===== src/rtl/div_pkg.sv =====
// -----------------------------------------------------------------------------
// div_pkg
//   Shared constants and types for the radix-2 non-restoring divider.
//
//   Contents:
//     DIV_W            default operand/result width
//     S_IDLE..S_DONE   bit index of each state inside the one-hot state vector
//     div_state_t      one-hot state encoding built from those indices
//     DIV_ZERO_QUOT    quotient reported for a divide-by-zero (all ones)
//     div_cnt_last()   terminal value of the iteration counter for width n
//     DIV_CNT_LAST     terminal counter value for the default width
// -----------------------------------------------------------------------------
package div_pkg;

  localparam int DIV_W = 32;

  // One bit per state; the index says which bit is hot.
  localparam int S_IDLE    = 0;
  localparam int S_INIT    = 1;
  localparam int S_ITER    = 2;
  localparam int S_CORRECT = 3;
  localparam int S_SIGNFIX = 4;
  localparam int S_DONE    = 5;
  localparam int S_NUM     = 6;

  typedef enum logic [S_NUM-1:0] {
    ST_IDLE    = 6'(1 << S_IDLE),
    ST_INIT    = 6'(1 << S_INIT),
    ST_ITER    = 6'(1 << S_ITER),
    ST_CORRECT = 6'(1 << S_CORRECT),
    ST_SIGNFIX = 6'(1 << S_SIGNFIX),
    ST_DONE    = 6'(1 << S_DONE)
  } div_state_t;

  localparam logic [DIV_W-1:0] DIV_ZERO_QUOT = '1;

  // The counter starts at 0 and the last iteration runs while it holds n-1.
  function automatic int div_cnt_last(input int n);
    return n - 1;
  endfunction

  localparam int DIV_CNT_LAST = div_cnt_last(DIV_W);

endpackage


===== src/rtl/div_addsub_step.sv =====
// -----------------------------------------------------------------------------
// div_addsub_step
//   One combinational non-restoring division step on the {A,Q} register pair.
//   {A,Q} is shifted left by one; the shifted A then has M subtracted when the
//   incoming A is non-negative, or added when it is negative. The new quotient
//   bit is the inverted sign of the resulting A.
//
//   The add/subtract is written as a single adder with a conditionally
//   inverted operand and carry-in so a different adder can be dropped in
//   without touching the surrounding logic.
//
//   Parameters:
//     N       operand width (A is N+1 bits, Q is N bits)
//   Ports:
//     a       in   N+1  partial remainder before the step (two's complement)
//     q       in   N    partial quotient before the step
//     m       in   N+1  divisor magnitude, zero-extended
//     a_next  out  N+1  partial remainder after the step
//     q_next  out  N    partial quotient after the step
// -----------------------------------------------------------------------------
module div_addsub_step #(
  parameter int N = 32
) (
  input  logic [N:0]   a,
  input  logic [N-1:0] q,
  input  logic [N:0]   m,
  output logic [N:0]   a_next,
  output logic [N-1:0] q_next
);

  logic [N:0] a_shift;
  logic       sub;
  logic [N:0] operand;

  always_comb begin
    a_shift = {a[N-1:0], q[N-1]};
    sub     = ~a[N];
    // a_shift - m == a_shift + ~m + 1
    operand = sub ? ~m : m;
    a_next  = a_shift + operand + {{N{1'b0}}, sub};
    q_next  = {q[N-2:0], ~a_next[N]};
  end

endmodule


===== src/rtl/radix2_nr_divider.sv =====
// -----------------------------------------------------------------------------
// radix2_nr_divider
//   Sequential signed integer divider using radix-2 non-restoring division,
//   one quotient bit per clock. Operands are converted to magnitudes, divided
//   unsigned on an A/Q register pair, and the signs are reapplied at the end.
//   The quotient truncates toward zero and the remainder takes the sign of the
//   dividend. Divide-by-zero reports an all-ones quotient, the dividend as the
//   remainder and raises dz.
//
//   State sequence (one-hot):
//     IDLE -> INIT -> ITER (N cycles) -> CORRECT -> SIGNFIX -> DONE -> IDLE
//
//   Build option:
//     DIV_FAST_ZERO_EN  when defined, a zero divisor seen in INIT writes the
//                       divide-by-zero results directly and jumps to DONE.
//                       Result values are the same either way.
//
//   Handshake: start is sampled only while IDLE; a start in any other state is
//   dropped. busy is high in every state but IDLE. done pulses for the single
//   DONE cycle, and quotient/remainder/dz stay stable from then until the next
//   accepted operation rewrites them.
//
//   Parameters:
//     N          operand/result width
//   Ports:
//     clk        in   1  clock, rising edge
//     rst_b      in   1  asynchronous active-low reset
//     start      in   1  operation request
//     X          in   N  dividend, two's complement
//     Y          in   N  divisor, two's complement
//     busy       out  1  operation in progress
//     done       out  1  one-cycle completion pulse
//     quotient   out  N  signed quotient
//     remainder  out  N  signed remainder
//     dz         out  1  divide-by-zero flag for the last operation
// -----------------------------------------------------------------------------
module radix2_nr_divider
  import div_pkg::*;
#(
  parameter int N = DIV_W
) (
  input  logic         clk,
  input  logic         rst_b,
  input  logic         start,
  input  logic [N-1:0] X,
  input  logic [N-1:0] Y,
  output logic         busy,
  output logic         done,
  output logic [N-1:0] quotient,
  output logic [N-1:0] remainder,
  output logic         dz
);

  localparam int CW       = (N > 1) ? $clog2(N) : 1;
  localparam int CNT_LAST = div_cnt_last(N);
  localparam logic [N-1:0] ZERO_QUOT = {N{DIV_ZERO_QUOT[0]}};

  div_state_t state;
  div_state_t state_nxt;

  logic [N-1:0]  x_lat;
  logic [N-1:0]  y_lat;
  logic [N:0]    a;
  logic [N-1:0]  q;
  logic [N:0]    m;
  logic [CW-1:0] cnt;
  logic          sq;
  logic          sr;

  logic [N-1:0]  abs_x;
  logic [N-1:0]  abs_y;
  logic          y_zero;
  logic [N:0]    a_step;
  logic [N-1:0]  q_step;
  logic [N-1:0]  quot_signed;
  logic [N-1:0]  rem_signed;

  // ---------------------------------------------------------------------------
  // Operand magnitudes and sign restoration. The magnitude of the most
  // negative value is 2^(N-1), which still fits as an unsigned N-bit number.
  // ---------------------------------------------------------------------------
  always_comb begin
    abs_x       = x_lat[N-1] ? -x_lat : x_lat;
    abs_y       = y_lat[N-1] ? -y_lat : y_lat;
    y_zero      = (y_lat == '0);
    quot_signed = sq ? -q : q;
    rem_signed  = sr ? -a[N-1:0] : a[N-1:0];
  end

  div_addsub_step #(
    .N (N)
  ) u_step (
    .a      (a),
    .q      (q),
    .m      (m),
    .a_next (a_step),
    .q_next (q_step)
  );

  // ---------------------------------------------------------------------------
  // Control FSM
  // ---------------------------------------------------------------------------
  always_ff @(posedge clk or negedge rst_b) begin
    if (!rst_b) begin
      state <= ST_IDLE;
    end else begin
      state <= state_nxt;
    end
  end

  always_comb begin
    state_nxt = state;
    busy      = 1'b1;
    done      = 1'b0;
    case (state)
      ST_IDLE: begin
        busy = 1'b0;
        if (start) begin
          state_nxt = ST_INIT;
        end
      end
      ST_INIT: begin
`ifdef DIV_FAST_ZERO_EN
        state_nxt = y_zero ? ST_DONE : ST_ITER;
`else
        state_nxt = ST_ITER;
`endif
      end
      ST_ITER: begin
        if (cnt == CW'(CNT_LAST)) begin
          state_nxt = ST_CORRECT;
        end
      end
      ST_CORRECT: begin
        state_nxt = ST_SIGNFIX;
      end
      ST_SIGNFIX: begin
        state_nxt = ST_DONE;
      end
      ST_DONE: begin
        done      = 1'b1;
        state_nxt = ST_IDLE;
      end
      default: begin
        state_nxt = ST_IDLE;
      end
    endcase
  end

  // ---------------------------------------------------------------------------
  // Datapath registers
  // ---------------------------------------------------------------------------
  always_ff @(posedge clk or negedge rst_b) begin
    if (!rst_b) begin
      x_lat     <= '0;
      y_lat     <= '0;
      a         <= '0;
      q         <= '0;
      m         <= '0;
      cnt       <= '0;
      sq        <= 1'b0;
      sr        <= 1'b0;
      dz        <= 1'b0;
      quotient  <= '0;
      remainder <= '0;
    end else begin
      case (state)
        ST_IDLE: begin
          if (start) begin
            x_lat <= X;
            y_lat <= Y;
          end
        end
        ST_INIT: begin
          a   <= '0;
          q   <= abs_x;
          m   <= {1'b0, abs_y};
          cnt <= '0;
          sq  <= x_lat[N-1] ^ y_lat[N-1];
          sr  <= x_lat[N-1];
          dz  <= y_zero;
`ifdef DIV_FAST_ZERO_EN
          if (y_zero) begin
            quotient  <= ZERO_QUOT;
            remainder <= x_lat;
          end
`endif
        end
        ST_ITER: begin
          a   <= a_step;
          q   <= q_step;
          cnt <= cnt + CW'(1);
        end
        ST_CORRECT: begin
          // A negative final partial remainder is one M short of the true one.
          if (a[N]) begin
            a <= a + m;
          end
        end
        ST_SIGNFIX: begin
          if (dz) begin
            quotient  <= ZERO_QUOT;
            remainder <= x_lat;
          end else begin
            quotient  <= quot_signed;
            remainder <= rem_signed;
          end
        end
        default: begin
        end
      endcase
    end
  end

endmodule


===== config.mk =====
export PLATFORM = asap7
export DESIGN_NAME = radix2_nr_divider
export DESIGN_NICKNAME = d
export VERILOG_FILES = /design/src/rtl/div_pkg.sv /design/src/rtl/div_addsub_step.sv /design/src/rtl/radix2_nr_divider.sv
export SDC_FILE = /design/constraint.sdc
export NUM_CORES = 1
export LEC_CHECK = 0
export ABC_AREA = 1
export BUFFER_PORTS_ARGS = -buffer_cell BUFx2_ASAP7_75t_R
export CORE_ASPECT_RATIO = 1.25
export CORE_MARGIN = 1.2
export CORE_UTILIZATION = 55
export CORNER = TC
export DETAILED_ROUTE_END_ITERATION = 8
export GPL_ROUTABILITY_DRIVEN = 0
export HOLD_SLACK_MARGIN = 6.0
export PLACE_DENSITY = 0.78
export SYNTH_ARGS = -nofsm -noshare
export SYNTH_HDL_FRONTEND = slang
export SYNTH_SLANG_ARGS = --single-unit

===== constraint.sdc =====
# times in ps, capacitances in fF
create_clock -name clk -period 460 [get_ports clk]
set_clock_uncertainty 5 [all_clocks]
set_input_delay 69 -clock clk [delete_from_list [all_inputs] [get_ports clk]]
set_output_delay 69 -clock clk [all_outputs]
set_load 0.5 [all_outputs]

==> impl_metrics.json, run 1 <==
{
  "syn_inst": 2368,
  "avgRoutedWirePerCell_um": 2.49,
  "clock_sinks": 239,
  "syn_avg_cell_area_sq_um": 0.124,
  "cts_root_buffer": "BUFx8",
  "rsz0062_at_grt": "no",
  "fin_util_pct": 62.0,
  "fin_setup_tns_ps": 0,
  "synthXorXnorAreaFrac_pct": 9.98,
  "path_class": "flip-flop to flip-flop",
  "netlist_area_sq_um": 295,
  "routed_wl_um": 7370,
  "dieArea_sq_um": 654,
  "yosysSeqAreaShare_pct": 30.7,
  "ys_warn_count": 1,
  "ant_nets": 0,
  "start_util_pct": 55.7,
  "slew_headroom_pct": 29.3,
  "fp-row-count": 95,
  "worstPathRequired_ps": 521,
  "synth_fa_ha_area_share_pct": 0.272,
  "syn_to_final_growth_pct": 11.3,
  "max_cap_viol_count": 0,
  "max_clock_freq_ghz": 2.25,
  "die_h_um": 28.3,
  "tightest_slew_ps": 226,
  "power.leakage_nw": 239,
  "grt_pass1_vias": 20200,
  "switchingPower_w": 0.00271,
  "ys_seq_elements": 239,
  "design.core.area_sq_um": 529,
  "antenna_cells": 0,
  "synth_compound_area_share_pct": 26.3,
  "power.share.combinational_pct": 68.6,
  "clkLatencyLatePin_ps": 89,
  "yosysUniqueCellTypes": 42,
  "synth_comb_area_leader": "compound AO/OA/AOI/OAI gates",
  "placed_area_sq_um": 317,
  "p_seq_share_pct": 22.8,
  "cts_tree": "done",
  "grt_max_degree": 91,
  "synthArstFlopShare_pct": 100,
  "post_drt_via_cell_ratio": 7.49,
  "drtIter0Drc": 395,
  "p_sw_share_pct": 48.9,
  "yosys.area_share.simple_pct": 24.9,
  "dr_total_vias": 22200,
  "clock_power_share_pct": 8.7,
  "drt_pass1_iterations": 4,
  "grt-ovfl-total": 0,
  "fin_crit_sh_pct": 96.6,
  "arrival_ps": 506,
  "io_buffers": 133,
  "die_x_um": 23.1,
  "setup_violations": 0,
  "worstSetupStartpointType": "flip-flop",
  "status": "finished clean",
  "cts_resized": 0,
  "cts_buffer_depth": 3,
  "peakVddDrop_mv": 6.30,
  "htree_levels": 1,
  "whs_ps": 9.79,
  "drive_gt1_share_pct": 25.1,
  "hp-class": "primary input to flip-flop",
  "period_needed_ps": 444,
  "nNetsFinal": 2835,
  "grt_usage_pct": 13.4,
  "hold_viol": 0,
  "cts_made_buffers": 15,
  "grt_pass1_wl_um": 11200,
  "report.final.slew_viol_count": 0,
  "final_cell_area_sq_um": 328,
  "crit_fanout": 40,
  "drc_errors": 0,
  "clk_pin_slew_ps": 19,
  "p_per_area_mw_per_mm2": 16900,
  "end_kind": "flip-flop",
  "hpwl_um": 5900,
  "p_int_w": 0.00284,
  "io_pins": 134,
  "ys.flop_type": "DFFASRHQNx1"
}
-- state kept, by name (all words and copies together), names as in the netlist --
signal	flops
x_lat	32
sq	1
cnt	5
y_lat	32
q	32
sr	1
remainder	32
m	32
a	33
dz	1
quotient	32
state	6
-- critical path, stage by stage, from the launching register on --
cell and delay (ps):
DFFASRHQNx1 62, BUFx6f 34, AO21x1 43, INVx2 17, FAx1 22, INVx1 20
NOR2x1 20, INVx1 17, AOI21x1 16, AOI21x1 21, NOR2x1 21, NOR2x1 24
NOR2x1 27, NOR2x1 16, OAI21x1 12, OAI21x1 16
-- cell usage in the layout (no fill, tap or decap), types with 45 or more instances in the layout --
cell	netlist	final
AND2x2	129	129
DFFASRHQNx1	239	239
XOR2x2	147	147
AO21x1	266	266
OAI21x1	140	140
TIEHIx1	1	239
BUFx3	1	45
OA21x2	53	53
AND3x1	62	62
BUFx2	109	204
NOR2x1	279	279
INVx1	309	306
AOI21x1	160	160
NAND2x1	199	199
-- what timing repair did --
action | in CTS | in global routing
hold buffers | 72 | 0
endpoints found under the hold margin | 138 | 0
setup buffers | 0 | 0
-- path summary, 6_finish.rpt --
path / startpoint / end / slack (ps) / depth (start not counted)
worst max-delay path: a[32] / a[26] / 16 / 15
worst min-delay path: start / state[0] / 10 / 3
worst max register to register: a[32] / a[26] / 16 / 15
worst min register to register: remainder[5] / remainder[5] / 53 / 1
max in group asynchronous: rst_b / remainder[18] / 273 / 4
min in group asynchronous: rst_b / x_lat[16] / 11 / 3
-- metrics by stage --
| step | worst slack, ps | std cells | total power (W) |
|---|---|---|---|
| finish | 15.7 | 2964 | 0.00555 |
| global route | 2.44 | 2964 | 0.00573 |
| CTS | 36.8 | 2964 | 0.00552 |
| detailed placement | 34.0 | 2867 | 0.00502 |
| global placement | 36.0 | 2867 | 0.00498 |
| floorplan | 57.3 | 2606 | 0.00451 |
-- per-layer routing --
metal  wire length [um]  GRT usage [%]
M7                    0              0
M5                  366           4.31
M4                  682           1.72
M3                 4010           30.9
M6                    0              0
M2                 2310           27.7
-- layout make-up --
type                            count  area, sq um
Clock buffer                       19         5.16
Multi-Input combinational cell   1696          181
Sequential cell                   239         90.6
Inverter                          318         14.1
Tie cell                          239         10.5
Fill cell                        2703          201
Clock inverter                      6        0.904
Tap cell                          190         5.54
Timing Repair Buffer              257         20.0
-- power by group through the flow --
stage          Clock (W)  Combinational, W  Sequential [W]
2_1_floorplan          0           0.00337         0.00114
3_3_place_gp           0           0.00371         0.00127
3_5_place_dp           0           0.00375         0.00127
4_1_cts         0.000484           0.00377         0.00126
5_1_grt         0.000501           0.00394         0.00128
6_report        0.000482           0.00381         0.00126
-- Yosys cell counts (15+ instances only) --
cell type	number	area [sq um]
XNOR2x2	32	5.13
XOR2x2	147	23.6
OA21x2	53	5.41
AO221x1	15	2.19
OR2x2	20	1.75
OAI22x1	16	2.33
AOI21x1	160	18.7
AND2x2	129	11.3
NAND2x1	199	17.4
AO21x1	266	23.3
OAI21x1	140	16.3
INVx1	309	13.5
DFFASRHQNx1	239	90.6
NAND3x1	31	4.97
BUFx2	109	7.95
NOR2x1	279	24.4
AND3x1	62	5.42
OR3x1	22	1.92
AO22x1	29	3.81
AOI22x1	27	3.94
-- cells by family (layout without fill, tap and decap cells) --
group / Yosys count / count (layout)
other: 1 / 239
AOI/OAI and AO/OA: 717 / 717
adders and majority gates: 5 / 5
xor gates and xnor gates: 183 / 183
buffers and inverters: 432 / 600
and+or+nand+nor: 791 / 791
DFF: 239 / 239
(Power assumes the default switching activity.)
==> run 2: changes to the inputs <==
- GPL_TIMING_DRIVEN: unset -> 0
- REMOVE_ABC_BUFFERS: unset -> 1
==> impl_metrics.json, run 2 (synthesized netlist as in run 1, its figures left out) <==
{
  "status": "finished clean",
  "drc_errors": 0,
  "clock_power_share_pct": 8.1,
  "worstPathRequired_ps": 518,
  "dieArea_sq_um": 654,
  "crit_buf_inv": 3,
  "clkLatencyLatePin_ps": 85,
  "r2r-start": "a[32]",
  "clk_pin_slew_ps": 20,
  "grt_usage_pct": 11.2,
  "cts_root_buffer": "BUFx8",
  "hold_path_depth": 3,
  "setup_slack_ps": 9.03,
  "end_kind": "flip-flop",
  "fp-row-count": 95,
  "path_delay_family": "simple AND/OR/NAND/NOR gates",
  "io_pins": 134,
  "crit_fanout": 13,
  "grt-ovfl-total": 0,
  "htree_levels": 1,
  "nNetsFinal": 2824,
  "avgRoutedWirePerCell_um": 2.08,
  "tightest_slew_ps": 275,
  "post_drt_via_cell_ratio": 7.08,
  "dp_slack_ps": -233,
  "arrival_ps": 509,
  "hp-start": "X[17]",
  "antenna_cells": 0,
  "slowest_delay_ps": 73,
  "largest-register": "a",
  "placed_area_sq_um": 318,
  "max_clock_freq_ghz": 2.22,
  "routed_wl_um": 6130,
  "max_cap_viol_count": 0,
  "worstSetupStartpointType": "flip-flop",
  "drtIter0Drc": 333,
  "p_int_w": 0.00285,
  "report.final.slew_viol_count": 0,
  "setup_violations": 0,
  "grt_max_degree": 100,
  "fin_crit_sh_pct": 98.0,
  "cts_buffer_depth": 3,
  "p_per_area_mw_per_mm2": 16400,
  "cpMaxStageDelayCell": "DFFASRHQNx1",
  "crit_chain": "BUFx10 > BUFx10 > XOR2x2 > NOR2x1 > INVx1 > NAND2x2 > NOR2x2 > NAND2x1 > NOR2x1 > AND2x2 > NOR2x2 > OAI21x1 > OAI21x1 > OAI21x1 > NAND2x1",
  "dr_total_vias": 20900,
  "hold_viol": 0,
  "whs_ps": 14.9,
  "r2r_slack_ps": 9,
  "finalPower_w": 0.00543,
  "p_sw_share_pct": 47.5,
  "drive_gt1_share_pct": 25.3,
  "cts_made_buffers": 15,
  "period_needed_ps": 451,
  "io_buffers": 133,
  "layout_common_cells": "INVx1 (299), NOR2x1 (276), AO21x1 (266), DFFASRHQNx1 (239), TIEHIx1 (239)",
  "final_cell_area_sq_um": 331,
  "worst_r2r_path_depth": 15,
  "die_x_um": 23.1,
  "switchingPower_w": 0.00258,
  "power.share.combinational_pct": 67.8,
  "crit_top_cell": "OAI21x1",
  "holdPathEnd": "x_lat[17]",
  "syn_to_final_growth_pct": 12.2,
  "hp-class": "primary input to flip-flop",
  "slew_headroom_pct": 14.1,
  "crit_cells": 15,
  "cts_tree": "done",
  "largest_reg_flops": 33,
  "r2r_end": "q[0]",
  "final_common_cell": "INVx1",
  "ant_nets": 0,
  "peakVddDrop_mv": 7.10,
  "design.core.area_sq_um": 529,
  "drt_pass1_iterations": 4,
  "path_class": "flip-flop to flip-flop",
  "start_util_pct": 55.7,
  "power.leakage_nw": 249,
  "hpwl_um": 4930,
  "clock_sinks": 239,
  "die_h_um": 28.3,
  "p_seq_share_pct": 24.1,
  "rsz0062_at_grt": "no",
  "grt_pass1_wl_um": 9660,
  "grt_pass1_vias": 19600
}
[run 2: cell types whose count changed in the layout (fill, tap and decap cells not counted), sizes merged]
cell / previous run / this run
BUF: 276 / 265
CKINVDC: 1 / 0
NOR2: 285 / 286
[run 2: worst reg2reg max path: stages, from the launching register on]
cell	delay (ps)
DFFASRHQNx1	73
BUFx10	38
BUFx10	34
XOR2x2	36
NOR2x1	16
INVx1	19
NAND2x2	23
NOR2x2	22
NAND2x1	27
NOR2x1	19
AND2x2	27
NOR2x2	14
OAI21x1	19
OAI21x1	18
OAI21x1	21
NAND2x1	21
[run 2: metal layers]
layer / vias to the layer above / routed length [um] / track usage [%]
M7: - / 2 / 0
M6: 3 / 0 / 0
M5: 5 / 159 / 1.83
M4: 134 / 465 / 1.38
M3: 1020 / 3430 / 26.6
M2: 11500 / 2070 / 23.7
M1: 8217 / - / -
[run 2: final cells by class]
type / count / area [sq um]
Tie cell: 239 / 10.5
Clock buffer: 20 / 4.84
Sequential cell: 239 / 90.6
Tap cell: 190 / 5.54
Fill cell: 2741 / 198
Timing Repair Buffer: 245 / 22.9
Clock inverter: 5 / 0.437
Multi-Input combinational cell: 1697 / 182
Inverter: 318 / 14.2
[run 2: power by group through the flow]
stage	clock, W	combinational, W	sequential, W
final	0.000439	0.00368	0.00131
after CTS	0.000446	0.00365	0.00131
after global placement	0	0.00354	0.00133
after floorplan	0	0.00320	0.00126
after detailed placement	0	0.00362	0.00132
after global routing	0.000463	0.00384	0.00133
[run 2: repair_timing]
item / 4_1_cts / 5_1_grt
setup buffers: 3 / 19
gates cloned: 1 / 0
hold buffers: 67 / 0
endpoints found under the setup margin: 84 / 40
gates resized for setup: 12 / 7
pin swaps: 0 / 4
hold endpoints to repair: 73 / 0
[run 2: how the worst max path moves through the flow]
stage	start	endpoint	slack, ps
after floorplan	state[4]	a[11]	-425
final	a[32]	q[0]	9
after CTS	state[4]	a[14]	2
after global placement	state[4]	a[12]	-721
after global routing	state[3]	quotient[20]	2
after detailed placement	state[1]	a[14]	-233
[run 2: per-stage QoR]
step | setup TNS, ps | util [%] | std cells
after floorplan | -35544 | - | 2492
after global placement | -77111 | 58.9 | 2815
after detailed placement | -7601 | 60.1 | 2838
after CTS | 0 | 62.1 | 2934
after global routing | 0 | 62.5 | 2953
final | 0 | 62.5 | 2953
